**src/rtl/sha256_hash_state.sv**
```systemverilog
// sha256_hash_state: holds the SHA-256 chaining value H0..H7 for one message.
// It seeds the compression core with the current H, absorbs the core's final
// working variables with per-word mod-2^32 addition, and presents the digest
// after the last block on a valid/ready port.
// Optional build macro SHA224_MODE_EN adds the sha224_sel input, which selects
// the SHA-224 IV and zeroes the low digest word.
module sha256_hash_state #(
  parameter int CNT_W = 16
) (
  input  logic             clk,
  input  logic             rst,
  input  logic             msg_start,
`ifdef SHA224_MODE_EN
  input  logic             sha224_sel,
`endif
  output logic             seed_valid,
  input  logic             seed_ready,
  output logic [255:0]     seed_data,
  input  logic             rnd_valid,
  output logic             rnd_ready,
  input  logic [255:0]     rnd_data,
  input  logic             rnd_last,
  output logic             dig_valid,
  input  logic             dig_ready,
  output logic [255:0]     dig_data,
  output logic [CNT_W-1:0] blk_cnt,
  output logic             busy
);

  localparam logic [255:0] IV_256 = {
    32'h6a09e667, 32'hbb67ae85, 32'h3c6ef372, 32'ha54ff53a,
    32'h510e527f, 32'h9b05688c, 32'h1f83d9ab, 32'h5be0cd19
  };

  typedef enum logic [2:0] {
    S_IDLE,
    S_SEED,
    S_WAIT,
    S_ADD,
    S_OUT
  } state_t;

  state_t           state_q;
  state_t           state_nxt;
  logic [255:0]     h_q;
  logic [255:0]     rnd_q;
  logic             last_q;
  logic [255:0]     iv;

`ifdef SHA224_MODE_EN
  localparam logic [255:0] IV_224 = {
    32'hc1059ed8, 32'h367cd507, 32'h3070dd17, 32'hf70e5939,
    32'hffc00b31, 32'h68581511, 32'h64f98fa7, 32'hbefa4fa4
  };

  logic mode224_q;

  // IV choice follows sha224_sel, which only matters when msg_start loads it.
  assign iv       = sha224_sel ? IV_224 : IV_256;
  assign dig_data = mode224_q ? {h_q[255:32], 32'h0} : h_q;

  // Remember which digest variant this message uses.
  always_ff @(posedge clk or posedge rst) begin
    if (rst) begin
      mode224_q <= 1'b0;
    end else if (msg_start) begin
      mode224_q <= sha224_sel;
    end
  end
`else
  assign iv       = IV_256;
  assign dig_data = h_q;
`endif

  assign seed_data = h_q;

  // State register.
  // NOTE: clocked state uses non-blocking assignments so every flop samples
  // pre-edge values regardless of block ordering.
  always_ff @(posedge clk or posedge rst) begin
    if (rst) begin
      state_q <= S_IDLE;
    end else begin
      state_q <= state_nxt;
    end
  end

  // Next-state logic; msg_start overrides any handshake in every state.
  // NOTE: the default assignment first keeps this purely combinational (no latch).
  always_comb begin
    state_nxt = state_q;
    if (msg_start) begin
      state_nxt = S_SEED;
    end else begin
      case (state_q)
        S_IDLE: state_nxt = S_IDLE;
        S_SEED: if (seed_ready) state_nxt = S_WAIT;
        S_WAIT: if (rnd_valid)  state_nxt = S_ADD;
        S_ADD:  state_nxt = last_q ? S_OUT : S_SEED;
        S_OUT:  if (dig_ready)  state_nxt = S_IDLE;
        default: state_nxt = S_IDLE;
      endcase
    end
  end

  // Handshake outputs are pure decodes of the current state.
  always_comb begin
    seed_valid = (state_q == S_SEED);
    rnd_ready  = (state_q == S_WAIT);
    dig_valid  = (state_q == S_OUT);
    busy       = (state_q != S_IDLE);
  end

  // Datapath: IV load, result capture, per-word absorb and block counting.
  always_ff @(posedge clk or posedge rst) begin
    if (rst) begin
      h_q     <= '0;
      rnd_q   <= '0;
      last_q  <= 1'b0;
      blk_cnt <= '0;
    end else if (msg_start) begin
      h_q     <= iv;
      blk_cnt <= '0;
    end else if (state_q == S_WAIT && rnd_valid) begin
      rnd_q  <= rnd_data;
      last_q <= rnd_last;
    end else if (state_q == S_ADD) begin
      // Each 32-bit lane wraps on its own; no carry crosses word boundaries.
      for (int i = 0; i < 8; i++) begin
        h_q[i*32 +: 32] <= h_q[i*32 +: 32] + rnd_q[i*32 +: 32];
      end
      if (blk_cnt != '1) begin
        blk_cnt <= blk_cnt + CNT_W'(1);
      end
    end
  end

endmodule
```
**config.mk**
```make
export PLATFORM = asap7
export DESIGN_NAME = sha256_hash_state
export DESIGN_NICKNAME = d
export VERILOG_FILES = /design/src/rtl/sha256_hash_state.sv
export SDC_FILE = /design/constraint.sdc
export NUM_CORES = 2
export LEC_CHECK = 0
export ABC_AREA = 1
export BUFFER_PORTS_ARGS = -buffer_cell BUFx2_ASAP7_75t_R
export CAP_MARGIN = 10
export CORE_UTILIZATION = 59
export CORNER = WC
export DETAILED_ROUTE_END_ITERATION = 16
export PLACE_DENSITY = 0.93
export SETUP_SLACK_MARGIN = 50.0
export SLEW_MARGIN = 25
export SYNTH_ARGS = -nofsm -noshare
export SYNTH_HDL_FRONTEND = slang
export SYNTH_SLANG_ARGS = --single-unit
```
**constraint.sdc**
```tcl
# times in ps, capacitances in fF
create_clock -name clk -period 4230 [get_ports clk]
set_clock_uncertainty 20 [all_clocks]
set_input_delay 634.5 -clock clk [delete_from_list [all_inputs] [get_ports clk]]
set_output_delay 634.5 -clock clk [all_outputs]
set_load 1 [all_outputs]
```
**asap7_excerpts/config.mk**
```make
# Excerpt of asap7/config.mk
# The design's config.mk overrides what is set with ?=.
export DONT_USE_CELLS          = *x1p*_ASAP7* *xp*_ASAP7*
export DONT_USE_CELLS          += SDF* ICG*
export MIN_ROUTING_LAYER       ?= M2
export MIN_CLK_ROUTING_LAYER   ?= M4
export MAX_ROUTING_LAYER       ?= M7
```
**asap7_excerpts/tech.lef**
```lef
# Excerpt of asap7/lef/asap7_tech_1x_201209.lef
LAYER M1
  TYPE ROUTING ;
  DIRECTION VERTICAL ;
  PITCH 0.036 ;
  WIDTH 0.018 ;
END M1
LAYER M2
  TYPE ROUTING ;
  DIRECTION HORIZONTAL ;
  WIDTH 0.018 ;
  PITCH 0.045 0.036 ;
END M2
LAYER M3
  TYPE ROUTING ;
  DIRECTION VERTICAL ;
  PITCH 0.036 ;
  WIDTH 0.018 ;
END M3
LAYER M4
  TYPE ROUTING ;
  DIRECTION HORIZONTAL ;
  PITCH 0.048 ;
  WIDTH 0.024 ;
END M4
LAYER M5
  TYPE ROUTING ;
  DIRECTION VERTICAL ;
  PITCH 0.048 ;
  WIDTH 0.024 ;
END M5
LAYER M6
  TYPE ROUTING ;
  DIRECTION HORIZONTAL ;
  PITCH 0.064 ;
  WIDTH 0.032 ;
END M6
LAYER M7
  TYPE ROUTING ;
  DIRECTION VERTICAL ;
  PITCH 0.064 ;
  WIDTH 0.032 ;
  TYPE ROUTING ;
  DIRECTION VERTICAL ;
END M7
# Excerpt of asap7/lef/asap7sc7p5t_28_R_1x_220121a.lef
SITE asap7sc7p5t
  CLASS CORE ;
  SIZE 0.054 BY 0.270 ;
END asap7sc7p5t
```
**asap7_excerpts/setRC.tcl**
```tcl
# Excerpt of asap7/setRC.tcl
# Resistance in kohm and capacitance in fF, per um of wire. Final timing uses extracted values instead.
set_layer_rc -layer M2 -resistance 4.62311E-02 -capacitance 1.84542E-01
set_layer_rc -layer M3 -resistance 3.63251E-02 -capacitance 1.53955E-01
set_layer_rc -layer M4 -resistance 2.03083E-02 -capacitance 1.89434E-01
set_layer_rc -layer M5 -resistance 1.93005E-02 -capacitance 1.71593E-01
set_layer_rc -layer M6 -resistance 1.18619E-02 -capacitance 1.76146E-01
set_layer_rc -layer M7 -resistance 1.25311E-02 -capacitance 1.47030E-01
set_wire_rc -signal -resistance 3.23151E-02 -capacitance 1.73323E-01
set_wire_rc -clock -resistance 5.13971E-02 -capacitance 1.44549E-01
```
**asap7_excerpts/cells.lib**
```liberty
/* An excerpt, not the whole library; the values are those that the flow read. It holds, for a
   selection of cell families, the type with the most instances after synthesis. It also covers part
   of the worst setup path after synthesis. Delay tables are given for some arcs of that path. Where
   several tables fit an arc's edges, the slowest sets its delay; tables that set no delay on this
   path are left out. Further tables are examples, with their first few index points only. All files
   have the units and conditions of the first. Everything else is left out. */
/* asap7/lib/NLDM/asap7sc7p5t_INVBUF_RVT_SS_nldm_220122.lib.gz */
library (asap7sc7p5t_INVBUF_RVT_SS_nldm_211120) {
  delay_model : table_lookup;
  capacitive_load_unit (1,ff);
  leakage_power_unit : "1pW";
  time_unit : "1ps";
  voltage_unit : "1V";
  nom_temperature : 100;
  nom_voltage : 0.63;
  operating_conditions (PVT_0P63V_100C) {
    process : 1;
    temperature : 100;
    voltage : 0.63;
  }
  lu_table_template (delay_template_7x7_x1) {
    variable_1 : input_net_transition;
    variable_2 : total_output_net_capacitance;
  }
  cell (BUFx2_ASAP7_75t_R) {
    area : 0.0729;
    pin (Y) {
      direction : output;
      function : "A";
      max_capacitance : 92.16;
      timing () {
        related_pin : "A";
        timing_sense : positive_unate;
        timing_type : combinational;
        cell_rise (delay_template_7x7_x1) {
          index_1 ("5, 10, 20, 40, 80, 160, 320");
          index_2 ("1.44, 2.88, 5.76, 11.52, 23.04, 46.08, 92.16");
          values ( \
            "24.4071, 29.7048, 39.3654, 58.0474, 95.0163, 168.819, 316.285", \
            "26.3042, 31.6256, 41.1868, 59.9505, 96.839, 170.67, 318.201", \
            "29.897, 35.1704, 44.8399, 63.53, 100.531, 174.337, 321.807", \
            "36.702, 41.9959, 51.6744, 70.2806, 107.291, 181.112, 328.579", \
            "46.8935, 52.3365, 62.1418, 80.8792, 117.768, 191.583, 339.081", \
            "60.9308, 66.7068, 76.5867, 95.437, 132.318, 205.994, 353.48", \
            "79.8397, 86.3696, 96.8407, 115.442, 152.355, 226.391, 373.977" \
          );
        }
      }
    }
    pin (A) {
      direction : input;
      capacitance : 0.5065;
    }
  }
  cell (INVx1_ASAP7_75t_R) {
    area : 0.04374;
    leakage_power () {
      value : 707.158;
    }
    pin (Y) {
      direction : output;
      function : "!A";
      max_capacitance : 46.08;
    }
    pin (A) {
      direction : input;
      capacitance : 0.578766;
    }
  }
}
/* asap7/lib/NLDM/asap7sc7p5t_OA_RVT_SS_nldm_211120.lib.gz */
library (asap7sc7p5t_OA_RVT_SS_nldm_211120) {
  lu_table_template (delay_template_7x7_x1) {
    variable_1 : input_net_transition;
    variable_2 : total_output_net_capacitance;
  }
  power_lut_template (power_template_7x7_x1) {
    variable_1 : input_transition_time;
    variable_2 : total_output_net_capacitance;
  }
  cell (OAI21x1_ASAP7_75t_R) {
    area : 0.11664;
    leakage_power () {
      value : 1909.21;
    }
    pin (Y) {
      direction : output;
      function : "(!A1 * !A2) + (!B)";
      max_capacitance : 46.08;
      timing () {
        related_pin : "B";
        timing_sense : negative_unate;
        timing_type : combinational;
        when : "(!A1 * A2)";
        cell_fall (delay_template_7x7_x1) {
          index_1 ("5, 10, 20, 40, 80, 160, 320");
          index_2 ("0.72, 1.44, 2.88, 5.76, 11.52, 23.04, 46.08");
          values ( \
            "11.4153, 14.6976, 21.1678, 33.7366, 58.9104, 109.034, 209.31", \
            "12.956, 16.2643, 22.6897, 35.372, 60.4675, 110.628, 210.918", \
            "16.2831, 19.6217, 26.0018, 38.6751, 63.8983, 114.026, 214.193", \
            "21.2404, 25.5968, 32.918, 45.6785, 70.674, 120.624, 220.797", \
            "27.8851, 33.9448, 43.7124, 59.3138, 84.8061, 134.846, 234.697", \
            "37.1255, 45.199, 58.4517, 79.5789, 112.051, 162.29, 262.003", \
            "50.0386, 60.8046, 78.3693, 106.97, 150.131, 216.462, 319.775" \
          );
        }
      }
      internal_power () {
        related_pin : "B";
        when : "(!A1 * A2)";
        rise_power (power_template_7x7_x1) {
          index_1 ("5, 10");
          index_2 ("0.72, 1.44");
          values ( \
            "0.260313, 0.26357", \
            "0.255686, 0.258936" \
          );
        }
      }
    }
    pin (A1) {
      direction : input;
      capacitance : 1.02824;
    }
    pin (A2) {
      direction : input;
      capacitance : 0.874367;
    }
    pin (B) {
      direction : input;
      capacitance : 1.16756;
    }
  }
}
/* asap7/lib/NLDM/asap7sc7p5t_SIMPLE_RVT_SS_nldm_211120.lib.gz */
library (asap7sc7p5t_SIMPLE_RVT_SS_nldm_211120) {
  lu_table_template (delay_template_7x7_x1) {
    variable_1 : input_net_transition;
    variable_2 : total_output_net_capacitance;
  }
  power_lut_template (power_template_7x7_x1) {
    variable_1 : input_transition_time;
    variable_2 : total_output_net_capacitance;
  }
  cell (AND3x1_ASAP7_75t_R) {
    area : 0.08748;
    pin (Y) {
      direction : output;
      function : "(A * B * C)";
      max_capacitance : 46.08;
      timing () {
        related_pin : "C";
        timing_sense : positive_unate;
        timing_type : combinational;
        cell_rise (delay_template_7x7_x1) {
          index_1 ("5, 10, 20, 40, 80, 160, 320");
          index_2 ("0.72, 1.44, 2.88, 5.76, 11.52, 23.04, 46.08");
          values ( \
            "34.1671, 40.0659, 50.325, 69.287, 106.292, 179.949, 327.05", \
            "35.3801, 41.2775, 51.5243, 70.4893, 107.495, 181.143, 328.236", \
            "37.4584, 43.3285, 53.571, 72.5493, 109.565, 183.218, 330.315", \
            "41.2338, 47.1267, 57.3482, 76.3289, 113.352, 187.009, 334.128", \
            "47.3412, 53.3992, 63.8947, 83.0765, 120.132, 193.68, 340.797", \
            "56.6691, 63.0106, 73.7099, 93.0475, 130.483, 204.179, 351.303", \
            "70.0145, 76.8904, 88.2058, 107.824, 145.312, 219.354, 366.719" \
          );
        }
      }
    }
    pin (A) {
      direction : input;
      capacitance : 0.548668;
    }
    pin (B) {
      direction : input;
      capacitance : 0.511133;
    }
    pin (C) {
      direction : input;
      capacitance : 0.510343;
    }
  }
  cell (NAND2x1_ASAP7_75t_R) {
    area : 0.08748;
    leakage_power () {
      value : 1019.9;
    }
    pin (Y) {
      direction : output;
      function : "(!A) + (!B)";
      max_capacitance : 46.08;
    }
    pin (A) {
      direction : input;
      capacitance : 0.924899;
    }
    pin (B) {
      direction : input;
      capacitance : 0.924444;
    }
  }
  cell (NOR2x1_ASAP7_75t_R) {
    area : 0.08748;
    leakage_power () {
      value : 1352.53;
    }
    pin (Y) {
      direction : output;
      function : "(!A * !B)";
      max_capacitance : 46.08;
      internal_power () {
        related_pin : "B";
        rise_power (power_template_7x7_x1) {
          index_1 ("5, 10, 20");
          index_2 ("0.72, 1.44");
          values ( \
            "0.179063, 0.181669", \
            "0.174262, 0.177388", \
            "0.170389, 0.172932" \
          );
        }
      }
    }
    pin (A) {
      direction : input;
      capacitance : 0.940205;
    }
    pin (B) {
      direction : input;
      capacitance : 0.955654;
    }
  }
}
```
# Word level (Yosys, flattened, before mapping)
# Index checks and enable logic that the tools add are counted.
[word_totals] ff_bits=532 in_bits=263 output_inout_bits=532 word_cells=45
[op_classes] n_addsub=9 eq_ne=9 mux=13 bitwise=1 reduce_logical=8
[op_table] op="$mux W256" n=3
[op_table] op="$add A32 B32 Y32" n=8
[op_table] op="$mux W16" n=4
[op_table] op="$add A16 B1 Y16 const B" n=1
[op_table] op="$ne A16 B16 Y1 const B" n=1
[op_table] op="$mux W3" n=5
[op_table] op="$pmux W3 S4" n=1
[op_table] op="$eq A3 B2 Y1 const B" n=2
[op_table] op="$ne A3 B2 Y1 const B" n=2
[op_table] op="$reduce_and A3 Y1" n=2
[op_table] op="$reduce_and A2 Y1" n=2
[op_table] op="$reduce_bool A2 Y1" n=2
[op_table] op="$eq A3 B1 Y1 const B" n=1
[op_table] op="$eq A3 B3 Y1 const B" n=1
[op_table] op="$ne A3 B3 Y1 const B" n=1
[op_table] op="$reduce_bool A3 Y1" n=1
[op_table] op="$ne A2 B2 Y1 const B" n=1
[op_table] op="$logic_and A1 B1 Y1" n=1
[op_table] op="$not A1 Y1" n=1

# Logic depth before layout (Yosys ltp)
[depth] depth_word=5 ltp_mapped=12 depth_no_buf=12

# Least setup slack after synthesis
# Ideal clock, no wire load.
[synth_timing] path_type="input-to-reg" start="input port msg_start" end="register h_q[117], in the netlist dig_data[117]" arrival_ps=913.1 required_time_ps=4172.9 path_slack_ps=3259.8 stages=7 cell_sequence="INVx2 -> AND3x1 -> BUFx2 -> BUFx2 -> BUFx2 -> OAI21x1 -> OAI21x1"
[synth_between] elab_chain_cells=2
[synth_rtl] item="from (decl)" line_no="12" text="input logic msg_start,"
[synth_rtl] item="$ne A2 B2 Y1 (no line) or $reduce_bool A2 Y1 (tied branches)"
[synth_rtl] item="$reduce_and A2 Y1 (no line)"
[synth_rtl] item="to (signal assigned)" line_no="122" text="h_q <= iv;"
[synth_rtl] item="to (signal, indexed assignment)" line_no="130" text="h_q[i*32 +: 32] <= h_q[i*32 +: 32] + rnd_q[i*32 +: 32];"
[synth_rtl] item="to (decl)" line_no="45" text="logic [255:0] h_q;"
# Parallel ways exist; a longest one is shown, timed or not.
# A chain may end at the register's enable or synchronous reset.

# Final worst setup path
[layout_timing] start="input port msg_start" end="register rnd_q[167]"
[layout_between] elab_chain_cells=2
[layout_rtl] item="$not A1 Y1 (no line)"
[layout_rtl] item="$reduce_and A2 Y1 (no line)"
[layout_rtl] item="to (signal assigned)" line_no="125" text="rnd_q <= rnd_data;"
[layout_rtl] item="to (decl)" line_no="46" text="logic [255:0] rnd_q;"
# No other way between the ends.

# Use of the excerpt's cells after synthesis
[synth_cell_usage] lib_cell="NOR2x1" n=906 total_area_um2=79.257
[synth_cell_usage] lib_cell="INVx1" n=891 total_area_um2=38.972
[synth_cell_usage] lib_cell="NAND2x1" n=689 total_area_um2=60.274
[synth_cell_usage] lib_cell="OAI21x1" n=572 total_area_um2=66.718
[synth_cell_usage] lib_cell="BUFx2" n=356 total_area_um2=25.952
[synth_cell_usage] lib_cell="AND3x1" n=19 total_area_um2=1.662
[synth_cell_usage] lib_cell="other types (32)" n=2457 total_area_um2=436.540
[synth_cell_usage] lib_cell="total" n=5890 total_area_um2=709.375

# Cell delays on the worst setup path before layout
# Ideal clock, no wire load.
[synth_launch] path_type="input-to-reg" input_arrival_ps=634.5
[synth_arcs] lib_cell="INVx2" arc="A->Y" edge_in_out="fall->rise" in_slew_ps=0.0 load_fF=7.77 arc_delay_ps=27.9 out_arrival_ps=662.4
[synth_arcs] lib_cell="AND3x1" arc="C->Y" edge_in_out="rise->rise" in_slew_ps=57.4 load_fF=0.51 arc_delay_ps=42.1 out_arrival_ps=704.6
[synth_arcs] lib_cell="BUFx2" arc="A->Y" edge_in_out="rise->rise" in_slew_ps=18.1 load_fF=4.65 arc_delay_ps=40.4 out_arrival_ps=745.0
[synth_arcs] lib_cell="BUFx2" arc="A->Y" edge_in_out="rise->rise" in_slew_ps=38.7 load_fF=4.64 arc_delay_ps=47.5 out_arrival_ps=792.5
[synth_arcs] lib_cell="BUFx2" arc="A->Y" edge_in_out="rise->rise" in_slew_ps=38.9 load_fF=11.67 arc_delay_ps=70.4 out_arrival_ps=862.9
[synth_arcs] lib_cell="OAI21x1" arc="B->Y" edge_in_out="rise->fall" in_slew_ps=87.7 load_fF=0.87 arc_delay_ps=30.1 out_arrival_ps=893.0
[synth_arcs] lib_cell="OAI21x1" arc="A2->Y" edge_in_out="fall->rise" in_slew_ps=32.5 load_fF=0.53 arc_delay_ps=20.1 out_arrival_ps=913.1
[synth_path_end] arrival_ps=913.1 required_time_ps=4172.9 path_slack_ps=3259.8

==> impl_metrics.json <==
{
  "min_from": "blk_cnt[8]$_DFFE_PP0P_",
  "wl_per_cell_um": 2.36,
  "ys_seq_area_frac": 0.284,
  "root_buffer": "BUFx8",
  "path_clk_slew_ps": 23,
  "gp_congestion": 0.626,
  "crit_chain": "BUFx2 -> INVx2 -> AND3x2 -> BUFx2 -> BUFx5 -> BUFx2 -> BUFx5 -> BUFx2 -> NOR2x1 -> AO21x1",
  "grt_pass1_vias": 49000,
  "vdd_ir_drop_max_mv": 0.529,
  "power_density_mw_per_mm2": 1560,
  "cts_tree": "done",
  "diodes": 0,
  "fin_util": 0.658,
  "slowest_stage": "BUFx2",
  "finalCritPeriodShare": 0.376,
  "area_delta_synth_final_pct": 11.0,
  "ys_async_sr_fraction": 1.00,
  "die-area_mm2": 0.00134,
  "cp.arrival_ps": 1695,
  "core_area_mm2": 0.00120,
  "hp-class": "reg2reg",
  "fmax_mhz": 628,
  "ys_types": 38,
  "grt_usage": 0.148,
  "endpoint_kind": "flop",
  "setup.worst_path.start": "msg_start",
  "crit_top_cell": "BUFx2",
  "syn_inst": 5890,
  "grt_overflow": 0,
  "layout-drive-gt1-share": 0.252,
  "setup_tns_ps": 0,
  "crit_path_start_kind": "primary input",
  "setup_viol": 0,
  "drtAntennaViolNets": 0,
  "ctsHoldBuffers": 0,
  "numPortBuffers": 794,
  "max_cap_viol_count": 0,
  "synth_area_um2": 709,
  "wirelength_um": 17000,
  "die_x_um": 36.7,
  "maxSlewViolCount": 0,
  "crit_required_ps": 4333,
  "yosys-top-cells-count": "906 x NOR2x1, 891 x INVx1, 689 x NAND2x1",
  "p_leak_nw": 7940,
  "register_area_um2": 202,
  "netlist_top_cells_area": "DFFASRHQNx1 28%, NOR2x1 11%, OAI21x1 9.4%, NAND2x1 8.5%, AOI21x1 8.2%",
  "yosysTopAreaCell": "DFFASRHQNx1",
  "remaining_drc_errors": 0,
  "synth_top_flop_cell": "DFFASRHQNx1",
  "ys_ff_latch": 532,
  "avgSynthCellArea_um2": 0.120,
  "ctsResizeCount": 0,
  "cts_inserted_buffers": 35,
  "clkSinkCount": 532,
  "critical-path-max-stage-delay_ps": 155,
  "start_util": 0.593,
  "cp_max_fo": 63,
  "maxSlewHeadroom": 0.183,
  "htree_levels": 2,
  "drt_pass1_iterations": 4,
  "cts_setup_buffers": 0,
  "drtIter0Drc": 1008,
  "worst_slew_pin_slew_ps": 262,
  "fin_nets": 7142,
  "post-dp-hpwl_um": 14000,
  "hold_violations": 0,
  "r2r-start": "state_q[1]$_DFFE_PP0P_",
  "rows": 128,
  "path_class": "in2reg",
  "multi_input_area_um2": 434,
  "status": "finished clean",
  "grt_pass1_wl_um": 26000,
  "final_area_um2": 788,
  "synth_top_area_share": 0.284,
  "placedInstanceArea_um2": 771,
  "rsz0062_at_grt": "no",
  "die_y_um": 36.7,
  "ys_warn_count": 1,
  "io_pins": 795,
  "grt_max_degree": 75,
  "period_needed_ps": 1592,
  "fillers": 5511,
  "viasPerCell": 7.39,
  "vias": 53300,
  "clk_latency_ps": 141,
  "clock_path_buffers": 3,
  "yosysMostFrequentCell": "NOR2x1"
}
[path summary, 6_finish.rpt]
| kind | to | slack, ps | cells after the start |
|---|---|---|---|
| max in group asynchronous | rnd_q[213]$_DFFE_PP0P_ | 3164 | 8 |
| max | rnd_q[167]$_DFFE_PP0P_ | 2638 | 10 |
| max reg2reg | rnd_q[167]$_DFFE_PP0P_ | 3016 | 10 |
| min | blk_cnt[8]$_DFFE_PP0P_ | 64 | 1 |
| min in group asynchronous | dig_data[77]$_DFFE_PP0P_ | 512 | 2 |
| min reg2reg | blk_cnt[8]$_DFFE_PP0P_ | 64 | 1 |
[placed cells by master (no fill, tap or decap), drive strengths merged]
master,synthesis,final
MAJ,73,73
OA21,49,49
AOI22,68,68
AO21,293,293
NOR3,13,13
AND2,229,229
AOI21,498,498
OAI21,572,572
DFFASRHQN,532,532
NAND3,74,74
AND3,19,19
OAI22,18,18
FA,8,8
NOR2,918,918
OA211,3,3
XOR2,242,242
INV,905,918
OR3,7,7
AO32,19,19
CKINVDC,0,5
XNOR2,184,184
AOI211,2,2
OR2,19,19
NAND2,701,701
TIEHI,1,532
BUF,425,882
AO22,18,18
[stage by stage]
stage	total power [W]	hold WS, ps	setup WS (ps)	instances
after floorplan	0.00102	59.4	960	6421
after global placement	0.00111	62.1	2566	7143
after detailed placement	0.00113	64.1	2543	7147
after CTS	0.00122	63.9	2688	7209
after global routing	0.00128	67.4	2634	7217
final	0.00123	64.3	2638	7217
[area by class of cell]
| cell class | instances | area share |
|---|---|---|
| multi-input cells | 4027 | 0.551 |
| flip-flops and latches | 532 | 0.256 |
| repair buffers | 838 | 0.0818 |
| inverters | 905 | 0.0507 |
| tie cells | 532 | 0.0295 |
| clock buffers | 44 | 0.0150 |
| well taps | 321 | 0.0119 |
| clock inverters | 18 | 0.00370 |
[per-layer routing]
layer,part of all wire,wire length [um],vias to the layer above,global-route usage
M1,-,-,19600,-
M2,0.32,5370,28800,0.333
M3,0.50,8540,4209,0.313
M4,0.14,2400,647,0.0395
M5,0.043,730,2,0.0377
M6,0,0,2,0
M7,0,0,-,0
[cell families after synthesis]
logic type,share of synthesized area
and+or+nand+nor,0.256
AOI/OAI and AO/OA,0.244
buffers and inverters,0.103
DFF,0.284
xor gates and xnor gates,0.0964
adders and majority gates,0.0158
other,0.0000617
[critical path, delay by kind of cell]
family	cells	cell delay (ps)
simple gates	2	184
compound gates	1	43
buf+inv	7	772
[flip-flops by register name (all words and copies together) (netlist names)]
register  flops
dig_data    256
rnd_q       256
last_q        1
state_q       3
blk_cnt      16
[power breakdown]
group / switching, W / internal (W)
Clock: 0.0000455 / 0.0000480
Sequential: 0.0000879 / 0.000180
Combinational: 0.000498 / 0.000363
Total: 0.000631 / 0.000591
No activity file was read; power rests on OpenSTA's default activity.
